--- src/rtl/fetch_ctrl_pkg.sv ---
// Shared core types for the IF stage.
// Holds the fetch FSM encoding and fetch constants.
package core_pkg;

    typedef enum logic [1:0] {
        REQ,
        WAIT,
        FULL,
        DRAIN
    } fetch_state_t;

    localparam logic [31:0] NOP = 32'h0000_0013;
    localparam int PC_INC = 4;

endpackage

--- src/rtl/fetch_ctrl_if.sv ---
// Fetch bus: imem request/response plus IF/ID handshake.
// master = fetch controller, slave = memory and ID side.
interface fetch_ctrl_if #(
    parameter int PC_W    = 6,
    parameter int INSTR_W = 32
);

    logic               imem_req;
    logic [PC_W-1:0]    imem_addr;
    logic               imem_rvalid;
    logic [INSTR_W-1:0] imem_rdata;
    logic               id_valid;
    logic               id_ready;
    logic [PC_W-1:0]    id_pc;
    logic [INSTR_W-1:0] id_instr;

    modport master (
        output imem_req,
        output imem_addr,
        input  imem_rvalid,
        input  imem_rdata,
        output id_valid,
        input  id_ready,
        output id_pc,
        output id_instr
    );

    modport slave (
        input  imem_req,
        input  imem_addr,
        output imem_rvalid,
        output imem_rdata,
        input  id_valid,
        output id_ready,
        input  id_pc,
        input  id_instr
    );

endinterface

--- src/rtl/fetch_ctrl.sv ---
// IF-stage fetch controller: single-outstanding imem fetch,
// IF/ID buffer with valid/ready, EX redirects with stale drop.
module fetch_ctrl
    import core_pkg::*;
#(
    parameter int PC_W    = 6,
    parameter int INSTR_W = 32,
    parameter logic [INSTR_W-1:0] NOP_INSTR = INSTR_W'(NOP)
) (
    input  logic            clk,
    input  logic            rst,
    input  logic [PC_W-1:0] pc_cur,
    output logic [PC_W-1:0] pc_next,
    input  logic            redirect_valid,
    input  logic [PC_W-1:0] redirect_pc,
    fetch_ctrl_if.master    bus
);

    fetch_state_t state_q;
    fetch_state_t state_d;

    logic               id_valid_q;
    logic [PC_W-1:0]    id_pc_q;
    logic [INSTR_W-1:0] id_instr_q;

    logic            req;
    logic            capture;
    logic            drop;
    logic [PC_W-1:0] pc_d;
    logic [PC_W-1:0] target;
    logic [PC_W-1:0] pc_inc;

    assign target = {redirect_pc[PC_W-1:2], 2'b00};
    assign pc_inc = pc_cur + PC_W'(PC_INC);

    // FSM state register
    always_ff @(posedge clk or posedge rst) begin
        if (rst) begin
            state_q <= REQ;
        end else begin
            state_q <= state_d;
        end
    end

    // Next state, request strobe and PC selection
    always_comb begin
        state_d = state_q;
        req     = 1'b0;
        capture = 1'b0;
        drop    = 1'b0;
        pc_d    = pc_cur;
        unique case (state_q)
            REQ: begin
                if (redirect_valid) begin
                    pc_d = target;
                end else begin
                    req     = 1'b1;
                    state_d = WAIT;
                end
            end
            WAIT: begin
                if (redirect_valid) begin
                    pc_d    = target;
                    state_d = bus.imem_rvalid ? REQ : DRAIN;
                end else if (bus.imem_rvalid) begin
                    capture = 1'b1;
                    pc_d    = pc_inc;
                    state_d = FULL;
                end
            end
            FULL: begin
                if (redirect_valid) begin
                    drop    = 1'b1;
                    pc_d    = target;
                    state_d = REQ;
                end else if (bus.id_ready) begin
                    req     = 1'b1;
                    drop    = 1'b1;
                    state_d = WAIT;
                end
            end
            DRAIN: begin
                // the in-flight response retires the slot even if
                // a new redirect lands in the same cycle
                if (redirect_valid) begin
                    pc_d = target;
                end
                if (bus.imem_rvalid) begin
                    state_d = REQ;
                end
            end
            default: state_d = REQ;
        endcase
    end

    // IF/ID buffer: capture on response, clear on hand-off/flush
    always_ff @(posedge clk or posedge rst) begin
        if (rst) begin
            id_valid_q <= 1'b0;
            id_pc_q    <= '0;
            id_instr_q <= NOP_INSTR;
        end else if (capture) begin
            id_valid_q <= 1'b1;
            id_pc_q    <= pc_cur;
            id_instr_q <= bus.imem_rdata;
        end else if (drop) begin
            id_valid_q <= 1'b0;
            id_instr_q <= NOP_INSTR;
        end
    end

    assign bus.imem_req  = req & ~rst;
    assign bus.imem_addr = pc_cur;
    assign pc_next       = rst ? pc_cur : pc_d;

    assign bus.id_valid = id_valid_q;
    assign bus.id_pc    = id_pc_q;
    assign bus.id_instr = id_valid_q ? id_instr_q : NOP_INSTR;

endmodule

--- src/flat_wrapper.sv ---
// flat-port wrapper written by rule: the top's interface ports become plain ports
module fetch_ctrl_flat import core_pkg::*;
#(
    parameter int PC_W    = 6,
    parameter int INSTR_W = 32,
    parameter logic [INSTR_W-1:0] NOP_INSTR = INSTR_W'(NOP)
)
  (clk, rst, pc_cur, pc_next, redirect_valid, redirect_pc, bus_imem_req, bus_imem_addr, bus_imem_rvalid, bus_imem_rdata, bus_id_valid, bus_id_ready, bus_id_pc, bus_id_instr);
  fetch_ctrl_if #(.PC_W(PC_W), .INSTR_W(INSTR_W)) bus_i ();
  input  logic clk;
  input  logic rst;
  input  logic [PC_W-1:0] pc_cur;
  output logic [PC_W-1:0] pc_next;
  input  logic redirect_valid;
  input  logic [PC_W-1:0] redirect_pc;
  output wire logic [$bits(bus_i.imem_req)-1:0] bus_imem_req;
  output wire logic [$bits(bus_i.imem_addr)-1:0] bus_imem_addr;
  input wire logic [$bits(bus_i.imem_rvalid)-1:0] bus_imem_rvalid;
  input wire logic [$bits(bus_i.imem_rdata)-1:0] bus_imem_rdata;
  output wire logic [$bits(bus_i.id_valid)-1:0] bus_id_valid;
  input wire logic [$bits(bus_i.id_ready)-1:0] bus_id_ready;
  output wire logic [$bits(bus_i.id_pc)-1:0] bus_id_pc;
  output wire logic [$bits(bus_i.id_instr)-1:0] bus_id_instr;
  assign bus_imem_req = bus_i.imem_req;
  assign bus_imem_addr = bus_i.imem_addr;
  assign bus_i.imem_rvalid = bus_imem_rvalid;
  assign bus_i.imem_rdata = bus_imem_rdata;
  assign bus_id_valid = bus_i.id_valid;
  assign bus_i.id_ready = bus_id_ready;
  assign bus_id_pc = bus_i.id_pc;
  assign bus_id_instr = bus_i.id_instr;
  fetch_ctrl #(.PC_W(PC_W), .INSTR_W(INSTR_W), .NOP_INSTR(NOP_INSTR)) u_core (.clk(clk), .rst(rst), .pc_cur(pc_cur), .pc_next(pc_next), .redirect_valid(redirect_valid), .redirect_pc(redirect_pc), .bus(bus_i));
endmodule
--- config.mk ---
export PLATFORM = ihp-sg13g2
export DESIGN_NAME = fetch_ctrl_flat
export DESIGN_NICKNAME = d
export VERILOG_FILES = /design/src/rtl/fetch_ctrl_pkg.sv /design/src/rtl/fetch_ctrl_if.sv /design/src/rtl/fetch_ctrl.sv /design/src/flat_wrapper.sv
export SDC_FILE = /design/constraint.sdc
export NUM_CORES = 1
export LEC_CHECK = 0
export ABC_AREA = 0
export BUFFER_PORTS_ARGS = -buffer_cell sg13g2_buf_2
export CORE_MARGIN = 22
export CORE_UTILIZATION = 52
export DETAILED_ROUTE_END_ITERATION = 6
export GPL_TIMING_DRIVEN = 0
export PLACE_DENSITY_LB_ADDON = 0.08
export SYNTH_ARGS = -nofsm -noshare
export SYNTH_HDL_FRONTEND = slang
export SYNTH_SLANG_ARGS = --single-unit
--- constraint.sdc ---
create_clock -name clk -period 2.4 [get_ports clk]
set_input_delay 0.36 -clock clk [delete_from_list [all_inputs] [get_ports clk]]
set_output_delay 0.36 -clock clk [all_outputs]
set_load 0.02 [all_outputs]
Yosys cells after proc, flatten, opt, wreduce, memory -nomap -nowiden
Cells that the tools add are included.
{"block": "word_totals", "elab_cells": 45, "register_bits": 41, "input_bits": 49, "out_inout_bits": 52}
{"block": "classes", "addsub": 1, "n_bitwise": 2, "n_reduce_logical": 4, "n_eq_ne": 7, "muxes": 27}
{"op": "2-to-1 mux 32 bit", "n": 3}
{"op": "2-to-1 mux 6 bit", "n": 4}
{"op": "2-to-1 mux 2 bit", "n": 7}
{"op": "one-hot mux 6 bit (2 select lines)", "n": 1}
{"op": "2-to-1 mux 1 bit", "n": 10}
{"op": "one-hot mux 2 bit (4 select lines)", "n": 1}
{"op": "adder 6 x 3 -> 6 bit (second input constant)", "n": 1}
{"op": "inequality test 3 bit (second input constant)", "n": 2}
{"op": "equality test 2 bit (second input constant)", "n": 2}
{"op": "inequality test 2 bit (second input constant)", "n": 2}
{"op": "AND reduction 4 bit", "n": 1}
{"op": "OR reduction 3 bit", "n": 1}
{"op": "equality test 2 x 1 -> 1 bit (second input constant)", "n": 1}
{"op": "logical NOT 2 bit", "n": 1}
{"op": "one-hot mux 1 bit (2 select lines)", "n": 1}
{"op": "nonzero test 2 bit", "n": 1}
{"op": "AND 1 bit", "n": 1}
{"op": "inverter 1 bit", "n": 1}

Logic depth before layout (Yosys ltp)
Gate-level depths: netlist of run 1.
{"block": "logic_depth", "ltp_word": 5, "ltp_mapped": 7, "mapped_depth_nobuf": 4}

Worst setup path after synthesis of run 1
No wires, ideal clock.
{"block": "synth_timing", "path_kind": "input to output", "from": "input rst", "to": "output pc_next[4]", "arrival_ns": 1.437, "n_path_buf": 0, "setup_slack_ns": 0.603, "required_ns": 2.040, "path_stages": 4, "cell_sequence": "inv_1 -> nand2_1 -> o21ai_1 -> a221oi_1"}
{"block": "synth_between", "elab_chain_len": 1}
{"item": "start, declared", "line_no": "flat_wrapper.sv:11", "rtl": "input logic rst;"}
{"item": "2-to-1 mux 6 bit", "line_no": "fetch_ctrl.sv:114", "rtl": "assign pc_next = rst ? pc_cur : pc_d;"}
{"item": "end, declared", "line_no": "flat_wrapper.sv:13", "rtl": "output logic [PC_W-1:0] pc_next;"}
Every way passes these cells.

Worst setup path after layout of run 1
{"block": "layout_timing", "from": "register u_core.state_q[0]", "to": "output pc_next[2]"}
{"block": "layout_between", "elab_chain_len": 4, "elab_cells_between_ends": 7, "classes_between": "eq/ne (3); mux (2); reduce/logical (2)"}
{"item": "start, declared", "line_no": "fetch_ctrl.sv:19", "rtl": "fetch_state_t state_q;"}
{"item": "start signal, assigned", "line_no": "fetch_ctrl.sv:41", "rtl": "state_q <= state_d;"}
{"item": "equality test 2 bit / logical NOT 2 bit (equally long branches)", "line_no": "fetch_ctrl.sv:52", "rtl": "unique case (state_q)"}
{"item": "OR reduction 3 bit (no line)"}
{"item": "one-hot mux 6 bit (2 select lines) (*)", "line_no": "fetch_ctrl.sv:52"}
{"item": "2-to-1 mux 6 bit (*)", "line_no": "fetch_ctrl.sv:114"}
Every way passes the cells marked *; elsewhere a longest branch is shown, timed or not.

==> metrics.csv, run 1 <==
stage,metric,value,unit
yosys,"Top FF cell, synth",dfrbpq_1,
clock_tree,CTS Sinks,41,
cells_and_area,synthesis-to-layout area growth,31.3,%
route,DRC,0,
yosys,Avg Inst Size Synth,18.0,µm²
global_route,grt ovf,0,
clock_tree,clock-pin slew on the worst setup and hold paths,0.04,ns
yosys,synth top area cells,"dfrbpq_1 53%, and2_1 15%, a21o_1 11%, buf_8 3.7%, mux2_1 2.9%",
yosys,biggest area consumer among synthesized cells,dfrbpq_1,
global_route,number of global-route vias before repair,1928,
clock_tree,CTS tree,built,
cells_and_area,post-route cell area,4980,µm²
timing,Period minus WS final,1.82,ns
yosys,library cells used by synthesis,26,
yosys,Yosys top cell area share,53.0,%
route,router iterations before antenna repair,5,
yosys,Post-Syn Nets,259,
job,Max Cap Viol,0,
clock_tree,post-CTS resize count,0,
yosys,"Seq/Total Area, Yosys",53.0,%
place,count of input and output buffers,97,
floorplanning,initial core utilization,53.6,%
timing,relative slew slack,90.8,%
floorplanning,die area,16700,µm²
cells_and_area,fraction of layout cells with a size suffix above 1,34.2,%
timing,Max Clock Skew,0.00197,ns
power_and_ir_drop,Worst VDD drop,5.32,mV
clock_tree,CTS Buf Count,9,
floorplanning,die extent in y,129,µm
floorplanning,n_taps,0,
yosys,Yosys reg bits,41,
route,DR WL Metal4,130,µm
worst_setup_path,WP data required,2.04,ns
yosys,cell count after synthesis,210,
worst_setup_path,crit path DAT,1.46,ns
clock_tree,Post-CTS Hold Buffers,0,
timing,final hold viol count,0,
global_route,global-route wire length before repair,13.2,mm
cells_and_area,post-layout net count,386,
route,Via density,5.27,
timing,fmax,0.550,GHz
place,Post-DP HPWL,7.39,mm
clock_tree,Post-CTS Setup Bufs,0,
hold_path,class of the worst hold path,flip-flop to flip-flop,
floorplanning,total core area,7070,µm²
yosys,"count leader, synth",and2_1,
clock_tree,clock root buffer,buf_4,
global_route,initial antenna violation count,0,
floorplanning,count of boundary I/O pins,101,
worst_setup_path,endpoint class of the critical path,primary output,
cells_and_area,# fillers,357,
route,via count,1803,
floorplanning,DIE WIDTH,129,µm
timing,Final Cycle Share,75.7,%
yosys,most frequent cells after synthesis,"61 x and2_1, 41 x dfrbpq_1, 33 x a21o_1, 11 x buf_1, 8 x o21ai_1",
timing,RSZ-0062 raised after global routing,no,
power_and_ir_drop,Leakage,163,nW
route,wire length on Metal3,3.80,mm
outcome,run status,"finished, final reports clean",
yosys,Ys Warns,1,
route,DRT iter0 DRCs,49,
clock_tree,Clock Latency Late Sink,0.22,ns
worst_setup_path,Worst Path Max Fanout,8,
floorplanning,Row Count,22,
timing,worst-margin pin slew,0.230,ns
worst_setup_path,Crit Path Category,flip-flop to primary output,
place,post-place instance area,4810,µm²
timing,Final TNS setup,0,ns
timing,max-fanout violation count,0,
route,Total Wirelength,8.90,mm
route,wl on Metal2,4.94,mm
cells_and_area,Ant. Diodes,0,
timing,final slew viol count,0,
worst_setup_path,Worst Setup Start Kind,flip-flop,
global_route,pin count of the biggest net entering global routing,9,
power_and_ir_drop,pwr dens,515,nW/µm²
yosys,Post-Syn Area,3790,µm²
timing,WHS,0.309,ns
timing,final setup fails,0,
clock_tree,H-tree depth,3,
place,gpl congestion,0.577,
route,ANT nets after route,0,
route,per-cell routed wire length,26.0,µm
clock_tree,clk buf depth,2,
global_route,gr usage total,7.49,%
sequential cells by signal (all words and copies together) (netlist names):
signal,flops
u_core.bus.id_pc,6
u_core.bus.id_valid,1
u_core.id_instr_q,32
u_core.state_q,2
path summary, 6_finish.rpt:
kind | start | end | slack [ns] | depth (start not counted)
max in group asynchronous | rst | u_core.id_instr_q[3]$_DFFE_PP0P_ | 1.48 | 4
setup / recovery | u_core.state_q[0]$_DFFE_PP0P_ | pc_next[2] | 0.58 | 9
hold / removal | u_core.id_instr_q[5]$_DFFE_PP0P_ | u_core.id_instr_q[5]$_DFFE_PP0P_ | 0.31 | 1
min in group asynchronous | rst | u_core.state_q[1]$_DFFE_PP0P_ | 0.53 | 3
hold reg to reg | u_core.id_instr_q[5]$_DFFE_PP0P_ | u_core.id_instr_q[5]$_DFFE_PP0P_ | 0.31 | 1
setup reg to reg | u_core.state_q[1]$_DFFE_PP0P_ | u_core.id_instr_q[11]$_DFFE_PP0P_ | 0.91 | 9
cell families after synthesis:
kind of cell    Yosys count  share of synthesized area [%]
flops                    41                           53.0
compound gates           46                           14.4
buf+inv                  24                           7.28
simple gates             92                           22.1
mux                       6                           2.87
xor+xnor                  1                          0.383
power by group:
part	switching [mW]	internal, mW	total, mW
Combinational	0.430	0.418	0.848
Clock	0.157	0.146	0.303
Sequential	0.0919	1.32	1.41
cells in the final DEF, fill, tap and decap left out, types with 2 or more instances in the layout:
| master | netlist | final |
|---|---|---|
| inv_1 | 4 | 11 |
| buf_8 | 6 | 6 |
| nor3_1 | 5 | 5 |
| nor4_1 | 2 | 2 |
| o21ai_1 | 8 | 8 |
| nand2b_1 | 4 | 4 |
| buf_2 | 2 | 99 |
| and2_1 | 61 | 61 |
| nor2_1 | 7 | 7 |
| nor2b_1 | 3 | 3 |
| a21o_1 | 33 | 33 |
| buf_4 | 1 | 10 |
| mux2_1 | 6 | 6 |
| a21oi_1 | 2 | 2 |
| buf_1 | 11 | 30 |
| dfrbpq_1 | 41 | 41 |
| nand2_1 | 4 | 4 |
| a22oi_1 | 2 | 2 |
critical path: stages (launching register included):
cell and delay (ns):
dfrbpq_1 0.25, nand3b_1 0.11, buf_4 0.11, nor2_2 0.06
buf_8 0.08, buf_1 0.19, buf_8 0.13, a22oi_1 0.06
o21ai_1 0.11, buf_2 0.13
per-layer routing:
layer   vias to the layer above  GRT usage (%)  part of all wire [%]
Metal1                      986              -                     -
Metal2                      787           20.2                    56
Metal3                       26           11.0                    43
Metal4                        4              0                   1.5
Metal5                        -              0                  0.20
stage by stage:
| step | instances | setup slack (ns) | util (%) | power (mW) |
|---|---|---|---|---|
| global route | 342 | 0.465 | 70.4 | 2.70 |
| finish | 342 | 0.583 | 70.4 | 2.57 |
| CTS | 342 | 0.563 | 70.4 | 2.59 |
| global placement | 307 | -0.00930 | 66.1 | 2.24 |
| detailed placement | 326 | 0.598 | 68.1 | 2.29 |
| floorplan | 210 | 0.603 | - | 1.93 |
final cells by class:
class	count	area [µm²]	area share (%)
Sequential cell	41	2010	40.4
Multi-Input combinational cell	145	1510	30.3
Timing Repair Buffer	116	1020	20.5
Buffer	20	254	5.10
Clock buffer	9	131	2.62
Clock inverter	7	38.1	0.766
Inverter	4	21.8	0.437
No activity file was read; power rests on OpenSTA's default activity.
==> inputs of run 2 (changes only) <==
--- a/config.mk
+++ b/config.mk
@@ -5,10 +5,10 @@
 export SDC_FILE = /design/constraint.sdc
 export NUM_CORES = 1
 export LEC_CHECK = 0
-export ABC_AREA = 0
+export ABC_AREA = 1
 export BUFFER_PORTS_ARGS = -buffer_cell sg13g2_buf_2
 export CORE_MARGIN = 22
-export CORE_UTILIZATION = 52
+export CORE_UTILIZATION = 49
 export DETAILED_ROUTE_END_ITERATION = 6
 export GPL_TIMING_DRIVEN = 0
 export PLACE_DENSITY_LB_ADDON = 0.08
==> constraint.sdc (replaced) <==
create_clock -name clk -period 1.73 [get_ports clk]
set_input_delay 0.2595 -clock clk [delete_from_list [all_inputs] [get_ports clk]]
set_output_delay 0.2595 -clock clk [all_outputs]
set_load 0.02 [all_outputs]
==> run 2 against run 1 <==
Net effect:
- routed wire length rose by 0.48%
- final area rose by 1.9%
- sequential power grew 48%
- utilization is 4.4 points lower
- total power up 47%
- worst setup slack got worse by 0.47 ns
- clock skew increased by 0.0022 ns
- die area is 5.4% higher
- via count grew 11%
- synthesized area up 2.0%
- critical path type is now flip-flop to flip-flop
- largest power group unchanged
==> metrics.csv, run 2 <==
stage,metric,value,unit,change
outcome,run status,"finished, final reports clean",,
floorplanning,die extent in y,133,µm,+2.7%
yosys,library cells used by synthesis,16,,-38%
global_route,number of global-route vias before repair,2020,,+4.8%
timing,relative slew slack,88.1,%,-2.8 points
timing,Final TNS setup,0,ns,unchanged
clock_tree,clock root buffer,buf_4,,
job,Max Cap Viol,0,,unchanged
yosys,Post-Syn Nets,337,,+30%
cells_and_area,# fillers,439,,+23%
yosys,"Top FF cell, synth",dfrbpq_1,,
worst_setup_path,slowest cell delay on critical path,0.24,ns,about the same
worst_setup_path,Worst Setup Start Kind,flip-flop,,
clock_tree,Clock Latency Late Sink,0.23,ns,about the same
power_and_ir_drop,pwr dens,742,nW/µm²,+44%
cells_and_area,"Core Util, Final",66.1,%,-4.4 points
yosys,most frequent cells after synthesis,"78 x nand2_1, 69 x inv_1, 43 x o21ai_1, 41 x dfrbpq_1, 14 x nor2_1",,
route,per-cell routed wire length,21.2,µm,-19%
cells_and_area,Non-Filler Instances,422,,+23%
clock_tree,CTS Sinks,41,,unchanged
worst_setup_path,Worst Path Max Fanout,8,,unchanged
yosys,synth top area cells,"dfrbpq_1 52%, nand2_1 15%, o21ai_1 10%, inv_1 9.7%, nor2_1 2.6%",,
floorplanning,total core area,7680,µm²,+8.7%
yosys,Yosys top cell area share,51.9,%,-1.0 points
global_route,global-route wire length before repair,13.2,mm,-0.22%
timing,WHS,0.166,ns,-0.143 ns
timing,max-fanout violation count,0,,unchanged
place,count of input and output buffers,98,,+1.0%
yosys,"count leader, synth",nand2_1,,
clock_tree,clk buf depth,2,,unchanged
yosys,cell count after synthesis,288,,+37%
clock_tree,H-tree depth,3,,unchanged
yosys,"Seq/Total Area, Yosys",51.9,%,-1.0 points
place,DP Cell Count,406,,+25%
place,Post-Place Worst Slack,0.0229,ns,-0.575 ns
yosys,biggest area consumer among synthesized cells,dfrbpq_1,,
yosys,Post-Syn Area,3870,µm²,+2.0%
timing,Max Clock Skew,0.00421,ns,+0.00223 ns
cells_and_area,total area of sequential cells,2010,µm²,unchanged
worst_setup_path,reg2reg start,u_core.state_q[0]$_DFFE_PP0P_,,
cells_and_area,multi-input logic area,1270,µm²,-16%
cells_and_area,most frequent cells in the layout,"103 x buf_2, 78 x nand2_1, 75 x inv_1",,
global_route,grt Metal4 use,0,%,unchanged
cells_and_area,"commonest non-fill, non-tap cell in the layout",buf_2,,
clock_tree,CTS tree,built,,
timing,RSZ-0062 raised after global routing,no,,
cells_and_area,synthesis-to-layout area growth,31.2,%,about the same
yosys,Ys Warns,1,,unchanged
floorplanning,DIE WIDTH,133,µm,+2.7%
global_route,gr usage total,6.90,%,-0.60 points
place,Post-DP HPWL,7.38,mm,-0.24%
route,DRC,0,,unchanged
floorplanning,Row Count,23,,+4.5%
worst_setup_path,Crit Path Category,flip-flop to flip-flop,,
timing,worst-margin pin slew,0.299,ns,+0.0696 ns
power_and_ir_drop,Leakage,185,nW,+13%
route,DR WL Metal4,54,µm,-58%
global_route,GRT Metal3 Usage,10.6,%,-0.40 points
worst_setup_path,CP max-delay cell,dfrbpq_1,,
worst_setup_path,endpoint class of the critical path,flip-flop,,
cells_and_area,largest register by flop count,u_core.id_instr_q,,
global_route,initial antenna violation count,0,,unchanged
route,via count,2002,,+11%
timing,final setup fails,0,,unchanged
floorplanning,n_taps,0,,unchanged
floorplanning,count of boundary I/O pins,101,,unchanged
route,wire length on Metal3,3.93,mm,+3.2%
route,Total Wirelength,8.94,mm,+0.48%
timing,Period minus WS final,1.62,ns,
yosys,Yosys reg bits,41,,unchanged
timing,final slew viol count,0,,unchanged
worst_setup_path,Critical Path Start,u_core.state_q[0]$_DFFE_PP0P_,,
global_route,grt ovf,0,,unchanged
worst_setup_path,"Cell Chain, Critical Path","nand3_1, nor2b_2, buf_8, inv_4, buf_1, nand2_2, buf_8, buf_1, buf_8, buf_1, o21ai_1",,
cells_and_area,Largest register FFs,32,,unchanged
global_route,layer with the highest usage,Metal2,,
route,Via density,4.74,,-10%
cells_and_area,Ant. Diodes,0,,unchanged
hold_path,class of the worst hold path,primary input to flip-flop,,
floorplanning,die area,17600,µm²,+5.4%
cells_and_area,post-layout net count,466,,+21%
timing,Final Worst Setup Slack,0.113,ns,-0.471 ns
cells_and_area,fraction of layout cells with a size suffix above 1,28.7,%,-5.5 points
timing,fmax,0.618,GHz,
route,wl on Metal2,4.96,mm,+0.30%
yosys,Avg Inst Size Synth,13.4,µm²,-26%
route,router iterations before antenna repair,4,,-1
power_and_ir_drop,Worst VDD drop,9.26,mV,+74%
worst_setup_path,WP data required,1.83,ns,-0.21 ns
global_route,GRT Metal2 Usage,17.9,%,-2.3 points
worst_setup_path,crit path DAT,1.72,ns,+0.26 ns
timing,Final Cycle Share,93.5,%,
place,gpl congestion,0.556,,-3.6%
clock_tree,clock-pin slew on the worst setup and hold paths,0.05,ns,about the same
hold_path,worst min-delay path startpoint,bus_imem_rdata[1],,
timing,final hold viol count,0,,unchanged
floorplanning,initial core utilization,50.4,%,-3.3 points
route,ANT nets after route,0,,unchanged
clock_tree,CTS Buf Count,9,,unchanged
global_route,pin count of the biggest net entering global routing,9,,unchanged
route,DRT iter0 DRCs,53,,+8.2%
run 2: routing by layer:
| layer | share of wire (%) | vias up |
|---|---|---|
| Metal5 | 0 | - |
| Metal4 | 0.60 | 0 |
| Metal3 | 44 | 14 |
| Metal2 | 55 | 841 |
| Metal1 | - | 1147 |
run 2: area by class of cell:
| cell class | instances | share of cell area [%] |
|---|---|---|
| sequential | 41 | 39.6 |
| multi-input combinational | 157 | 25.0 |
| timing repair buffer | 118 | 20.4 |
| inverter | 72 | 8.01 |
| buffer | 18 | 3.68 |
| clock buffer | 9 | 2.58 |
| clock inverter | 7 | 0.751 |
run 2: logic make-up after synthesis:
kind of cell    share of synthesized area (%)
simple gates                             20.5
flops                                    51.9
buf+inv                                  15.3
compound gates                           12.3
run 2: worst max-delay path, delay by kind of cell, from the launching register on:
family,cells,cell delay [ns]
AO/OA/AOI/OAI,1,0.10
buffers and inverters,7,0.84
flip-flops,1,0.24
AND/OR/NAND/NOR,3,0.32
run 2: what timing repair did:
| item | 4_1_cts | 5_1_grt |
|---|---|---|
| gates resized for setup | 0 | 1 |
| endpoints found under the setup margin | 0 | 1 |
| setup buffers | 0 | 0 |
| hold buffers | 0 | 0 |
run 2: power breakdown:
part           switching, mW  total [mW]  internal [mW]
Combinational          0.750        1.26          0.512
Clock                  0.222       0.425          0.203
Sequential             0.141        2.08           1.93
Total                   1.11        3.76           2.65
run 2: stage by stage:
stage / cell area [µm²] / power (mW)
2_1_floorplan: 3870 / 2.86
3_3_place_gp: 4760 / 3.31
3_5_place_dp: 4900 / 3.38
4_1_cts: 5070 / 3.81
5_1_grt: 5070 / 3.98
6_report: 5070 / 3.76
run 2: worst paths after layout:
check                                                         end  cells after the start  slack, ns
worst min register to register    u_core.bus.id_pc[5]$_DFFE_PP0P_                      2       0.29
worst max register to register  u_core.id_instr_q[10]$_DFFE_PP0P_                     11       0.11
worst max-delay path            u_core.id_instr_q[10]$_DFFE_PP0P_                     11       0.11
max in group asynchronous       u_core.id_instr_q[27]$_DFFE_PP0P_                      4       1.05
min in group asynchronous       u_core.id_instr_q[29]$_DFFE_PP0P_                      3       0.36
worst min-delay path             u_core.id_instr_q[1]$_DFFE_PP1P_                      2       0.17
==> inputs of run 3 (changes only) <==
--- a/config.mk
+++ b/config.mk
@@ -7,7 +7,6 @@
 export LEC_CHECK = 0
 export ABC_AREA = 1
 export BUFFER_PORTS_ARGS = -buffer_cell sg13g2_buf_2
-export CORE_MARGIN = 22
 export CORE_UTILIZATION = 49
 export DETAILED_ROUTE_END_ITERATION = 6
 export GPL_TIMING_DRIVEN = 0
==> constraint.sdc (replaced) <==
create_clock -name clk -period 1.5 [get_ports clk]
set_input_delay 0.225 -clock clk [delete_from_list [all_inputs] [get_ports clk]]
set_output_delay 0.225 -clock clk [all_outputs]
set_load 0.02 [all_outputs]
==> run 3 against run 2 <==
Net effect:
- combinational power rose by 17%
- sequential share of layout area shrank 0.24 points
- first-iteration DRC count rose by 17%
- clock power is 16% higher
- worst setup slack worse by 0.00065 ns
- clock skew rose by 0.0018 ns
- flip-flop and latch count unchanged
- critical endpoint is now pc_next[2]
- total power is 16% higher
- non-clock buffer count unchanged
- register-to-register slack better by 0.03 ns
- via count rose by 3.2%
==> metrics.csv, run 3 (synthesized netlist as in run 2, its figures left out) <==
stage,metric,value,unit,change
clock_tree,Clock Latency Late Sink,0.23,ns,about the same
clock_tree,H-tree depth,3,,unchanged
global_route,pin count of the biggest net entering global routing,9,,unchanged
power_and_ir_drop,Leakage,179,nW,-2.9%
floorplanning,die area,15300,µm²,-13%
cells_and_area,most frequent cells in the layout,"105 x buf_2, 78 x nand2_1, 75 x inv_1",,
place,Post-DP HPWL,7.07,mm,-4.1%
global_route,gr usage total,7.76,%,+0.86 points
worst_setup_path,WP data required,1.27,ns,-0.56 ns
route,per-cell routed wire length,20.5,µm,-3.0%
place,post-place instance area,4900,µm²,-0.15%
cells_and_area,Largest register FFs,32,,unchanged
timing,final slew viol count,0,,unchanged
global_route,number of global-route vias before repair,2110,,+4.5%
floorplanning,Row Count,23,,unchanged
route,ANT nets after route,0,,unchanged
floorplanning,die extent in y,124,µm,-6.8%
timing,final setup fails,0,,unchanged
cells_and_area,post-route cell area,5110,µm²,+0.79%
floorplanning,initial core utilization,50.4,%,unchanged
worst_setup_path,Crit Path Category,flip-flop to primary output,,
timing,Period minus WS final,1.39,ns,
route,via count,2067,,+3.2%
power_and_ir_drop,Worst VDD drop,10.8,mV,+17%
floorplanning,count of boundary I/O pins,101,,unchanged
route,router iterations before antenna repair,6,,+2
worst_setup_path,endpoint class of the critical path,primary output,,
worst_setup_path,Worst Setup Start Kind,flip-flop,,
cells_and_area,"commonest non-fill, non-tap cell in the layout",buf_2,,
place,Post-Place Worst Slack,-0.183,ns,-0.206 ns
clock_tree,CTS tree,built,,
cells_and_area,# fillers,457,,+4.1%
floorplanning,total core area,7680,µm²,unchanged
cells_and_area,post-layout net count,466,,unchanged
clock_tree,clock-pin slew on the worst setup and hold paths,0.05,ns,about the same
timing,fmax,0.720,GHz,
floorplanning,DIE WIDTH,124,µm,-6.8%
timing,Final Worst Setup Slack,0.112,ns,-0.000653 ns
clock_tree,CTS Sinks,41,,unchanged
job,Max Cap Viol,0,,unchanged
floorplanning,n_taps,0,,unchanged
timing,final hold viol count,0,,unchanged
route,Via density,4.90,,+3.2%
timing,relative slew slack,86.5,%,-1.5 points
worst_setup_path,crit path DAT,1.16,ns,-0.56 ns
global_route,initial antenna violation count,0,,unchanged
route,DRT iter0 DRCs,62,,+17%
clock_tree,clock root buffer,buf_4,,
timing,worst-margin pin slew,0.338,ns,+0.0383 ns
power_and_ir_drop,pwr dens,855,nW/µm²,+15%
clock_tree,clk buf depth,2,,unchanged
hold_path,class of the worst hold path,primary input to flip-flop,,
timing,Final Cycle Share,92.5,%,
global_route,grt ovf,0,,unchanged
route,DRC,0,,unchanged
cells_and_area,synthesis-to-layout area growth,32.2,%,
outcome,run status,"finished, final reports clean",,
place,DP Cell Count,405,,-0.25%
timing,max-fanout violation count,0,,unchanged
place,gpl congestion,0.575,,+3.3%
worst_setup_path,Worst Path Max Fanout,8,,unchanged
global_route,global-route wire length before repair,13.3,mm,+1.0%
power_and_ir_drop,Tot Pwr,4.37,mW,+16%
timing,RSZ-0062 raised after global routing,yes,,
cells_and_area,fraction of layout cells with a size suffix above 1,30.6,%,+1.9 points
cells_and_area,Non-Filler Instances,422,,unchanged
place,count of input and output buffers,98,,unchanged
timing,Final TNS setup,0,ns,unchanged
timing,Max Clock Skew,0.00599,ns,+0.00178 ns
cells_and_area,Ant. Diodes,0,,unchanged
cells_and_area,largest register by flop count,u_core.id_instr_q,,
route,Total Wirelength,8.67,mm,-3.0%
clock_tree,CTS Buf Count,9,,unchanged
[run 3: cell type report]
type / count / area, µm² / share of cell area, %
repair buffers: 118 / 1060 / 20.7
plain buffers: 18 / 192 / 3.76
inverters: 72 / 406 / 7.95
flip-flops and latches: 41 / 2010 / 39.4
clock inverters: 7 / 38.1 / 0.745
clock buffers: 9 / 131 / 2.56
multi-input cells: 157 / 1280 / 24.9
[run 3: layer usage]
layer / part of all wire [%] / global-route usage [%] / wire length, µm
Metal2: 54 / 20.3 / 4720
Metal5: 0 / 0 / 0
Metal3: 45 / 11.8 / 3870
Metal4: 0.95 / 0 / 82
[run 3: power by group]
| group | switching (mW) | total, mW | internal, mW |
|---|---|---|---|
| combinational | 0.870 | 1.48 | 0.606 |
| clock | 0.257 | 0.491 | 0.234 |
| sequential | 0.166 | 2.40 | 2.24 |
[run 3: worst paths after layout]
check / from / end / slack [ns] / depth (start not counted)
worst max register to register: u_core.state_q[0]$_DFFE_PP0P_ / u_core.id_instr_q[9]$_DFFE_PP0P_ / 0.14 / 11
worst max-delay path: u_core.state_q[0]$_DFFE_PP0P_ / pc_next[2] / 0.11 / 8
worst min-delay path: bus_imem_rdata[1] / u_core.id_instr_q[1]$_DFFE_PP1P_ / 0.13 / 2
max in group asynchronous: rst / u_core.id_instr_q[19]$_DFFE_PP0P_ / 0.80 / 4
worst min register to register: u_core.bus.id_pc[5]$_DFFE_PP0P_ / u_core.bus.id_pc[5]$_DFFE_PP0P_ / 0.29 / 2
min in group asynchronous: rst / u_core.bus.id_pc[5]$_DFFE_PP0P_ / 0.39 / 3
[run 3: worst max-delay path: stages (launching register included)]
cell	delay [ns]
dfrbpq_2	0.22
nand3_1	0.12
nor2b_2	0.08
buf_8	0.10
buf_4	0.10
buf_8	0.08
nand2_1	0.06
a21oi_2	0.06
buf_2	0.11
[run 3: metrics by stage]
| stage | hold slack [ns] | utilization [%] |
|---|---|---|
| after detailed placement | 0.279 | 63.8 |
| after global placement | 0.277 | 62.0 |
| after global routing | 0.116 | 66.6 |
| after floorplan | 0.271 | - |
| final | 0.132 | 66.6 |
| after CTS | 0.125 | 66.2 |
[run 3: repair_timing]
action | in CTS | in global routing
setup endpoints to repair | 9 | 12
pin swaps | 1 | 1
hold buffers | 0 | 0
setup buffers | 1 | 0
resized for setup | 4 | 8
